<file path="src/rtl/lsu_pkg.sv">
// rtl/lsu_pkg.sv - shared types, funct3 constants and decode helpers for the load/store unit
// Purpose: FSM state and access-size types, RV32I load/store funct3 encodings,
//          funct3 legality and size decode used by load_store_unit.
// Ports:   none (package).
package lsu_pkg;

  typedef enum logic [1:0] {
    IDLE = 2'd0,
    ACC1 = 2'd1,
    ACC2 = 2'd2,
    RESP = 2'd3
  } lsu_state_e;

  typedef enum logic [1:0] {
    SZ_B = 2'd0,
    SZ_H = 2'd1,
    SZ_W = 2'd2
  } lsu_size_e;

  localparam logic [2:0] F3_LB  = 3'b000;
  localparam logic [2:0] F3_LH  = 3'b001;
  localparam logic [2:0] F3_LW  = 3'b010;
  localparam logic [2:0] F3_LBU = 3'b100;
  localparam logic [2:0] F3_LHU = 3'b101;
  localparam logic [2:0] F3_SB  = 3'b000;
  localparam logic [2:0] F3_SH  = 3'b001;
  localparam logic [2:0] F3_SW  = 3'b010;

  // x11 has no size encoding; 11x would be an unsigned word, which RV32I lacks.
  function automatic logic f3_illegal(input logic [2:0] f3);
    return (f3[1:0] == 2'b11) || (f3[2:1] == 2'b11);
  endfunction

  function automatic lsu_size_e f3_size(input logic [2:0] f3);
    lsu_size_e sz;
    case (f3[1:0])
      2'b00:   sz = SZ_B;
      2'b01:   sz = SZ_H;
      default: sz = SZ_W;
    endcase
    return sz;
  endfunction

endpackage

</file>
<file path="src/rtl/lsu_lane_align.sv">
// rtl/lsu_lane_align.sv - byte-lane mask, write shift and load extract/extend (combinational)
// Purpose: maps a byte offset and access size onto an 8-lane (two-word) window.
// Ports:   i_off      byte offset within word0
//          i_size     access size (lsu_size_e encoding)
//          i_unsigned zero-extend loads when 1
//          i_wdata    LSB-aligned store data
//          i_hi/i_lo  word1 / word0 read data (i_hi = 0 for unsplit loads)
//          o_mask8    byte enables, [3:0] word0, [7:4] word1
//          o_wide     shifted store data, [31:0] word0, [63:32] word1
//          o_split    access crosses into word1
//          o_rdata    extracted, extended load result
module lsu_lane_align
  import lsu_pkg::*;
(
  input  logic [1:0]  i_off,
  input  logic [1:0]  i_size,
  input  logic        i_unsigned,
  input  logic [31:0] i_wdata,
  input  logic [31:0] i_hi,
  input  logic [31:0] i_lo,
  output logic [7:0]  o_mask8,
  output logic [63:0] o_wide,
  output logic        o_split,
  output logic [31:0] o_rdata
);

  logic [7:0]  w_base;
  logic [5:0]  w_shift;
  logic [31:0] w_rd;

  always_comb begin
    case (lsu_size_e'(i_size))
      SZ_B:    w_base = 8'h01;
      SZ_H:    w_base = 8'h03;
      default: w_base = 8'h0F;
    endcase
  end

  assign w_shift = {i_off, 3'b000};
  assign o_mask8 = w_base << i_off;
  assign o_wide  = {32'h0, i_wdata} << w_shift;
  // Any enabled lane in the upper word means a second RAM cycle is needed.
  assign o_split = |o_mask8[7:4];

  assign w_rd = 32'({i_hi, i_lo} >> w_shift);

  always_comb begin
    case (lsu_size_e'(i_size))
      SZ_B:    o_rdata = {{24{~i_unsigned & w_rd[7]}}, w_rd[7:0]};
      SZ_H:    o_rdata = {{16{~i_unsigned & w_rd[15]}}, w_rd[15:0]};
      default: o_rdata = w_rd;
    endcase
  end

endmodule

</file>
<file path="src/rtl/load_store_unit.sv">
// rtl/load_store_unit.sv - RV32I memory-access stage with misaligned split into two word cycles
// Purpose: accepts one load/store from execute, drives the byte-lane data RAM for one
//          or two cycles, returns extended load data with a one-cycle resp_valid pulse.
// Ports:   clk, rst_n                    clock, synchronous active-low reset
//          req_valid/req_ready           request handshake (ready only in IDLE)
//          req_we/req_funct3/req_addr/req_wdata  request fields
//          resp_valid/resp_err/resp_rdata       completion pulse, illegal flag, load data
//          mem_en/mem_we/mem_be/mem_addr/mem_wdata  RAM command
//          mem_rdata                     RAM read data, one cycle after a read
module load_store_unit
  import lsu_pkg::*;
#(
  parameter int ADDR_WIDTH = 17,
  parameter int DATA_WIDTH = 32
) (
  input  logic                    clk,
  input  logic                    rst_n,
  input  logic                    req_valid,
  output logic                    req_ready,
  input  logic                    req_we,
  input  logic [2:0]              req_funct3,
  input  logic [31:0]             req_addr,
  input  logic [DATA_WIDTH-1:0]   req_wdata,
  output logic                    resp_valid,
  output logic                    resp_err,
  output logic [DATA_WIDTH-1:0]   resp_rdata,
  output logic                    mem_en,
  output logic                    mem_we,
  output logic [DATA_WIDTH/8-1:0] mem_be,
  output logic [ADDR_WIDTH-3:0]   mem_addr,
  output logic [DATA_WIDTH-1:0]   mem_wdata,
  input  logic [DATA_WIDTH-1:0]   mem_rdata
);

  lsu_state_e            r_state;
  lsu_state_e            w_state_nxt;
  logic                  r_we;
  logic [2:0]            r_f3;
  logic [ADDR_WIDTH-1:0] r_addr;
  logic [31:0]           r_wdata;
  logic [31:0]           r_hold;
  logic                  r_resp_valid;
  logic                  r_resp_err;

  logic                  w_accept;
  logic                  w_illegal;
  logic [7:0]            w_mask8;
  logic [63:0]           w_wide;
  logic                  w_split;
  logic [31:0]           w_hi;
  logic [31:0]           w_lo;
  logic [31:0]           w_rdata;
  logic [ADDR_WIDTH-3:0] w_word0;
  logic [ADDR_WIDTH-3:0] w_word1;
  logic                  w_acc1;
  logic                  w_acc2;
  logic                  w_unused;

  assign w_unused  = ^req_addr[31:ADDR_WIDTH];

  assign req_ready = (r_state == IDLE);
  assign w_accept  = req_ready && req_valid;
  assign w_illegal = f3_illegal(req_funct3);

  always_comb begin
    w_state_nxt = r_state;
    case (r_state)
      IDLE:    if (req_valid) w_state_nxt = w_illegal ? RESP : ACC1;
      ACC1:    w_state_nxt = w_split ? ACC2 : RESP;
      ACC2:    w_state_nxt = RESP;
      default: w_state_nxt = IDLE;
    endcase
  end

  always_ff @(posedge clk) begin
    if (!rst_n) begin
      r_state      <= IDLE;
      r_we         <= 1'b0;
      r_f3         <= 3'b000;
      r_addr       <= '0;
      r_wdata      <= 32'h0;
      r_hold       <= 32'h0;
      r_resp_valid <= 1'b0;
      r_resp_err   <= 1'b0;
    end else begin
      r_state      <= w_state_nxt;
      r_resp_valid <= (w_state_nxt == RESP);
      r_resp_err   <= w_accept && w_illegal;
      if (w_accept) begin
        r_we    <= req_we;
        r_f3    <= req_funct3;
        r_addr  <= req_addr[ADDR_WIDTH-1:0];
        r_wdata <= req_wdata;
      end
      // In ACC2 the RAM is presenting word0, read during ACC1.
      if (r_state == ACC2) r_hold <= mem_rdata;
    end
  end

  lsu_lane_align u_align (
    .i_off      (r_addr[1:0]),
    .i_size     (f3_size(r_f3)),
    .i_unsigned (r_f3[2]),
    .i_wdata    (r_wdata),
    .i_hi       (w_hi),
    .i_lo       (w_lo),
    .o_mask8    (w_mask8),
    .o_wide     (w_wide),
    .o_split    (w_split),
    .o_rdata    (w_rdata)
  );

  // In RESP the RAM presents the last word read: word1 when split, word0 otherwise.
  assign w_hi = w_split ? mem_rdata : 32'h0;
  assign w_lo = w_split ? r_hold : mem_rdata;

  assign w_word0 = r_addr[ADDR_WIDTH-1:2];
  assign w_word1 = w_word0 + {{(ADDR_WIDTH-3){1'b0}}, 1'b1};

  // Gating with rst_n keeps a reset asserted mid-access from issuing that cycle's write.
  assign w_acc1 = rst_n && (r_state == ACC1);
  assign w_acc2 = rst_n && (r_state == ACC2);

  assign mem_en    = w_acc1 || w_acc2;
  assign mem_we    = mem_en && r_we;
  assign mem_be    = w_acc1 ? w_mask8[3:0]  : (w_acc2 ? w_mask8[7:4]   : 4'h0);
  assign mem_addr  = w_acc1 ? w_word0       : (w_acc2 ? w_word1        : '0);
  assign mem_wdata = w_acc1 ? w_wide[31:0]  : (w_acc2 ? w_wide[63:32]  : 32'h0);

  assign resp_valid = r_resp_valid;
  assign resp_err   = r_resp_err;
  assign resp_rdata = (r_resp_valid && !r_resp_err && !r_we) ? w_rdata : 32'h0;

endmodule

</file>
<file path="config.mk">
export PLATFORM = ihp-sg13g2
export DESIGN_NAME = load_store_unit
export DESIGN_NICKNAME = d
export VERILOG_FILES = /design/src/rtl/lsu_pkg.sv /design/src/rtl/lsu_lane_align.sv /design/src/rtl/load_store_unit.sv
export SDC_FILE = /design/constraint.sdc
export NUM_CORES = 1
export LEC_CHECK = 0
export ABC_CLOCK_PERIOD_IN_PS = 1500
export BUFFER_PORTS_ARGS = -buffer_cell sg13g2_buf_2
export CAP_MARGIN = 15
export CORE_UTILIZATION = 55
export CTS_CLUSTER_SIZE = 7
export DETAILED_ROUTE_END_ITERATION = 8
export PLACE_DENSITY = 0.82
export SETUP_SLACK_MARGIN = 0.4
export SLEW_MARGIN = 5
export SYNTH_ARGS = -nofsm -noshare
export SYNTH_HDL_FRONTEND = slang
export SYNTH_SLANG_ARGS = --single-unit
export TNS_END_PERCENT = 50
</file>
<file path="constraint.sdc">
create_clock -name clk -period 1.5 [get_ports clk]
set_input_delay 0.075 -clock clk [delete_from_list [all_inputs] [get_ports clk]]
set_output_delay 0.075 -clock clk [all_outputs]
set_load 0.005 [all_outputs]
</file>
==> flow_summary.yaml, run 1 <==
timing:
  fin_worst_skew_ns: 0.00411
  fin_crit_sh_pct: 121
  fmax_ghz: 0.550
  slew_headroom_pct: 87.9
  rsz0062_at_grt: "yes"
  whs_ns: 0.0336
  setup_violations: 45
  worst_slew_pin_slew_ns: 0.303
  post-route-min-period_ns: 1.82
  drv_fanout: 1
  hold_violations: 0
  layout_setup_ws_ns: -0.318
  finalMaxSlewViolations: 0
worst_setup_path:
  reg2reg_slack_ns: 0.20
  worst_setup_path_start_kind: "flip-flop"
  crit_top_cell: "buf_2"
  cp-end-kind: "output pin"
  crit_required_ns: 1.42
  crit_chain: "buf_8 > buf_1 > nand2b_1 > nand3_1 > and4_1 > o21ai_1 > buf_2 > buf_2 > nand3_1 > buf_2"
  crit_slowest_cell: "dfrbpq_2"
  r2r_cells: 7
  r2r-end: "resp_valid$_SDFF_PN0_"
  cpPeakStageDelay_ns: 0.22
  worstPathMaxFanout: 8
  arrival_ns: 1.74
  r2r_start: "r_state[1]$_SDFF_PN0_"
  worstSetupPathType: "reg -> out"
clocking:
  path_clk_slew_ns: 0.03
  cts_tree: "done"
  cts-root-buf: "buf_8"
  cts_sinks: 81
  clockBufferDepth: 2
  cts_max_level: 4
  cts_buffers: 17
  insertion_delay_ns: 0.30
layout:
  mostFrequentLayoutCells: "buf_2, buf_1, tiehi"
  fin_area_sq_um: 18700
  fin_nets: 1380
  antenna_cells: 0
  finish.utilization_pct: 88.5
  layout-drive-gt1-share_pct: 36.9
  fillCellCount: 503
  layout_commonest_cell: "buf_2"
  area_growth_pct: 56.7
pwr:
  power_density_nw_per_um2: 453
  p_leak_nw: 385
  ir_drop_mv: 10.3
  p_total_mw: 8.47
floorplan:
  fp.dieW_um: 182
  start_util_pct: 56.5
  placementRows: 38
  core_area_sq_um: 21100
  ios: 191
  taps: 0
  dieArea_sq_um: 33200
  die_h_um: 182
placed_design:
  dpl_worst_slack_ns: 0.0496
  dp_hpwl_um: 24400
  gp_congestion: 0.547
  io_buffers: 175
  placed_area_sq_um: 14100
global_route:
  grt_usage_pct: 15.8
  grt-ovfl-total: 0
  antenna_found_initial: 0
  grt_pass1_vias: 8117
  grt_first_pass_wirelength_um: 60000
  grt_start_max_net_pins: 17
outcome:
  violations: "max-fanout violations, negative setup slack"
  status: "complete, but fails checks"
route:
  ant_nets: 0
  wl_metal4_um: 8540
  wl_metal2_um: 21300
  via_count: 9397
  routedWlPerCell_um: 37.9
  first_pass_iters: 5
  drt_iter0_markers: 1118
  metal3_length_um: 18700
  route.detailed.drc: 0
  routed_wl_um: 48900
  vias_per_cell: 7.28
synth:
  yosysWarnings: 1
  syn_area_per_cell_sq_um: 14.4
  syn-instance-count: 825
  ys_seq_elements: 81
  synth-seq-area-share_pct: 33.3
  synth_cell_type_count: 35
  syn-cell-area_sq_um: 11900
  synth_ff_type: "dfrbpq_1"
min_path:
  hp-start: "req_addr[0]"
  hold_depth: 3
  holdPathEnd: "r_addr[0]$_SDFFE_PN0P_"
  hold_class: "in -> reg"
job:
  maxCapViolations: 0
[stage by stage]
| step | setup TNS (ns) | std cells |
|---|---|---|
| floorplan | 0 | 905 |
| global placement | 0 | 1106 |
| detailed placement | 0 | 1106 |
| CTS | -0.495 | 1260 |
| global route | -8.84 | 1290 |
| finish | -6.31 | 1290 |
[power by group]
group          switching (mW)  internal, mW
logic                    1.30          1.30
clock network           0.870          1.63
registers               0.169          3.21
[logic make-up (layout without fill, tap and decap cells)]
group                  count (synthesis)  after routing  share of synthesized area (%)
XOR/XNOR                               3              3                          0.365
AO/OA/AOI/OAI                        200            200                           16.0
AND/OR/NAND/NOR                      337            337                           24.0
multiplexers                          91             91                           17.5
flip-flops                            81             81                           33.3
other                                  1             81                         0.0609
buffers and inverters                112            497                           8.70
[state kept, by name (all words and copies together) (netlist names)]
signal / count
r_state: 2
r_wdata: 32
r_we: 1
r_addr: 17
r_f3: 3
resp_err: 1
r_hold: 24
resp_valid: 1
[per-layer routing]
layer	global-route usage, %	vias up	share of wire [%]
Metal5	0	-	0.58
Metal4	2.22	54	17
Metal3	21.8	1109	38
Metal2	41.6	4412	44
Metal1	-	3822	-
[synth_stat cells, types with 6 or more instances]
cell      instances  area, sq um
inv_1            19          103
nand3b_1          6         76.2
or2_1             8         72.6
o21ai_1          44          399
and2_1           15          136
buf_4             6         87.1
mux4_1           22          838
nand2b_1         34          308
mux2_1           69         1250
nand3_1          78          708
buf_1            49          356
nor2_1           37          269
a22oi_1          29          315
nand2_1         122          885
dfrbpq_1         81         3970
buf_8            10          236
buf_2            26          236
nor3_1           12          109
a21oi_1         119         1080
[critical path: cells and delay by family (launching register included)]
family,cells,cell delay (ns)
simple gates,4,0.57
compound gates,1,0.10
buf+inv,5,0.55
flops,1,0.22
[how the worst max path moves through the flow]
stage | cells past startpoint | to | slack [ns] | start
CTS | 9 | resp_rdata[21] | -0.04 | r_f3[1]$_SDFFE_PN0P_
detailed placement | 8 | resp_rdata[18] | 0.05 | r_f3[1]$_SDFFE_PN0P_
floorplan | 7 | resp_rdata[0] | 0.40 | r_f3[1]$_SDFFE_PN0P_
finish | 10 | resp_rdata[28] | -0.32 | r_f3[1]$_SDFFE_PN0P_
global route | 10 | resp_rdata[26] | -0.37 | r_f3[1]$_SDFFE_PN0P_
global placement | 8 | resp_rdata[16] | 0.10 | r_f3[1]$_SDFFE_PN0P_
[final cells by class]
type,instances,area [sq um],area share (%)
Inverter,21,122,0.651
Tie cell,81,588,3.15
Sequential cell,81,3990,21.4
Clock inverter,15,81.6,0.437
Multi-Input combinational cell,631,7630,40.9
Clock buffer,17,749,4.01
Timing Repair Buffer,444,5510,29.5
[timing repair]
action,4_1_cts,5_1_grt
resized for setup,163,193
setup buffers,49,29
pin swaps,51,108
hold endpoints to repair,73,1
hold buffers,73,1
setup endpoints to repair,133,143
No activity file was read; power rests on OpenSTA's default activity.
==> run 2, diff against run 1 <==
--- a/config.mk
+++ b/config.mk
@@ -12,6 +12,7 @@
 export CTS_CLUSTER_SIZE = 7
 export DETAILED_ROUTE_END_ITERATION = 8
 export PLACE_DENSITY = 0.82
+export REMOVE_ABC_BUFFERS = 1
 export SETUP_SLACK_MARGIN = 0.4
 export SLEW_MARGIN = 5
 export SYNTH_ARGS = -nofsm -noshare
==> run 2 against run 1 <==
  * The run still ends with max-fanout violations, negative setup slack unresolved
  * Clock skew up 0.0022 ns
  * Sequential share of layout area down 0.65 points
  * Core utilization up 2.8 points
  * Register-to-register slack better by 0.04 ns
  * Via count up 6.2%
  * Clock-buffer cell count unchanged
  * Cell count up 3.2%
  * Critical path type unchanged
  * Largest cell class unchanged
==> flow_summary.yaml, run 2 (synthesis gave the netlist of run 1 again) <==
layout:
  mostFrequentLayoutCells: "buf_2, nand2_1, buf_1"
  regMostFlops: "r_wdata"
  fin_nets: 1421
  finish.utilization_pct: 91.3
  seq_area_sq_um: 3990
  largest_register_ffs: 32
  antenna_cells: 0
  layout_commonest_cell: "buf_2"
  reg_top3: "r_wdata (32), r_hold (24), r_addr (17)"
  fillCellCount: 403
  layout-drive-gt1-share_pct: 33.1
  multi_input_area_sq_um: 7350
  area_growth_pct: 61.6
global_route:
  grt_first_pass_wirelength_um: 62700
  antenna_found_initial: 0
  grt-ovfl-total: 0
  grt_start_max_net_pins: 17
  grt_pass1_vias: 8341
  grt_usage_pct: 16.6
worst_setup_path:
  worstSetupPathType: "reg -> out"
  critPathBufInv: 3
  cpPeakStageDelay_ns: 0.25
  r2r_start: "r_f3[1]$_SDFFE_PN0P_"
  arrival_ns: 1.56
  crit_slowest_cell: "dfrbpq_2"
  crit_required_ns: 1.42
  crit_family: "compound AO/OA/AOI/OAI gates"
  reg2reg_slack_ns: 0.24
  cp-end-kind: "output pin"
  r2r_cells: 9
  worst_setup_path_start_kind: "flip-flop"
  worstPathMaxFanout: 8
  crit_chain: "nand2_2 > buf_4 > buf_8 > mux2_1 > or2_1 > a221oi_1 > a21oi_2 > buf_2"
  r2r-end: "r_state[0]$_SDFF_PN0_"
timing:
  setup_violations: 53
  layout_setup_ws_ns: -0.132
  finalMaxSlewViolations: 0
  fin_tns_setup_ns: -3.95
  drv_fanout: 1
  hold_violations: 0
  slew_headroom_pct: 88.7
  rsz0062_at_grt: "yes"
  fin_crit_sh_pct: 109
  fmax_ghz: 0.613
  fin_worst_skew_ns: 0.00628
  worst_slew_pin_slew_ns: 0.282
  post-route-min-period_ns: 1.63
outcome:
  status: "complete, but fails checks"
  violations: "max-fanout violations, negative setup slack"
clocking:
  cts_sinks: 81
  cts-root-buf: "buf_8"
  cts_max_level: 4
  cts_buffers: 17
  insertion_delay_ns: 0.30
  clockBufferDepth: 2
  cts_tree: "done"
  path_clk_slew_ns: 0.03
floorplan:
  fp.dieW_um: 182
  ios: 191
  core_area_sq_um: 21100
  start_util_pct: 56.5
  taps: 0
  die_h_um: 182
  placementRows: 38
  dieArea_sq_um: 33200
min_path:
  holdPathEnd: "r_hold[20]$_SDFFE_PN0P_"
  hold_depth: 3
  hold_class: "in -> reg"
  hp-start: "mem_rdata[20]"
route:
  drt_iter0_markers: 1514
  route.detailed.drc: 0
  via_count: 9984
  wl_metal2_um: 22100
  routed_wl_um: 53700
  first_pass_iters: 5
  ant_nets: 0
  routed.top_layer: "Metal5"
  wl_metal4_um: 11400
  metal3_length_um: 19800
  routedWlPerCell_um: 40.4
  vias_per_cell: 7.50
placed_design:
  io_buffers: 175
  dp_hpwl_um: 23100
  gp_congestion: 0.555
pwr:
  p_total_mw: 8.65
  power_density_nw_per_um2: 449
  ir_drop_mv: 14.8
  p_leak_nw: 382
job:
  maxCapViolations: 0
## run 2: area by class of cell
class | instances | share of cell area [%]
repair buffers | 485 | 33.1
clock buffers | 17 | 3.89
inverters | 21 | 0.631
tie cells | 81 | 3.05
clock inverters | 15 | 0.424
flip-flops and latches | 81 | 20.7
multi-input cells | 631 | 38.2
## run 2: how the worst max path moves through the flow
stage | depth (start not counted) | to | from | slack, ns
after floorplan | 5 | resp_valid$_SDFF_PN0_ | r_state[1]$_SDFF_PN0_ | -1.55
after detailed placement | 9 | mem_wdata[29] | r_addr[0]$_SDFFE_PN0P_ | 0.07
after CTS | 9 | resp_rdata[17] | r_addr[0]$_SDFFE_PN0P_ | -0.01
after global placement | 7 | resp_rdata[23] | r_addr[1]$_SDFFE_PN0P_ | 0.14
after global routing | 8 | resp_rdata[23] | r_f3[1]$_SDFFE_PN0P_ | -0.22
final | 8 | resp_rdata[13] | r_f3[1]$_SDFFE_PN0P_ | -0.13
## run 2: report_power, final
group	internal, mW	switching [mW]
logic	1.41	1.34
clock network	1.63	0.886
registers	3.21	0.172
total	6.25	2.40
## run 2: layer usage
layer / vias up / global-route usage, %
Metal5: - / 0
Metal4: 56 / 2.73
Metal3: 1338 / 22.0
Metal2: 4675 / 44.6
Metal1: 3915 / -
## run 2: timing repair
item                       CTS  global route
hold endpoints to repair    75             0
pin swaps                   65            68
setup endpoints to repair  137           157
setup buffers               69            33
gates resized for setup    212           134
hold buffers                75             0
## run 2: worst min-delay path, cell delays in order
cell,delay [ns]
buf_2,0.09
nand2_1,0.05
a21oi_1,0.07
## run 2: through the flow
step | hold WS, ns | setup WS [ns] | instance area (sq um) | instances
after detailed placement | 0.251 | 0.0691 | 14200 | 1122
final | 0.0322 | -0.132 | 19300 | 1331
after floorplan | 0.181 | -1.55 | 11600 | 814
after global placement | 0.252 | 0.143 | 14200 | 1121
after global routing | 0.0449 | -0.221 | 19300 | 1331
after CTS | 0.00758 | -0.0118 | 18200 | 1298
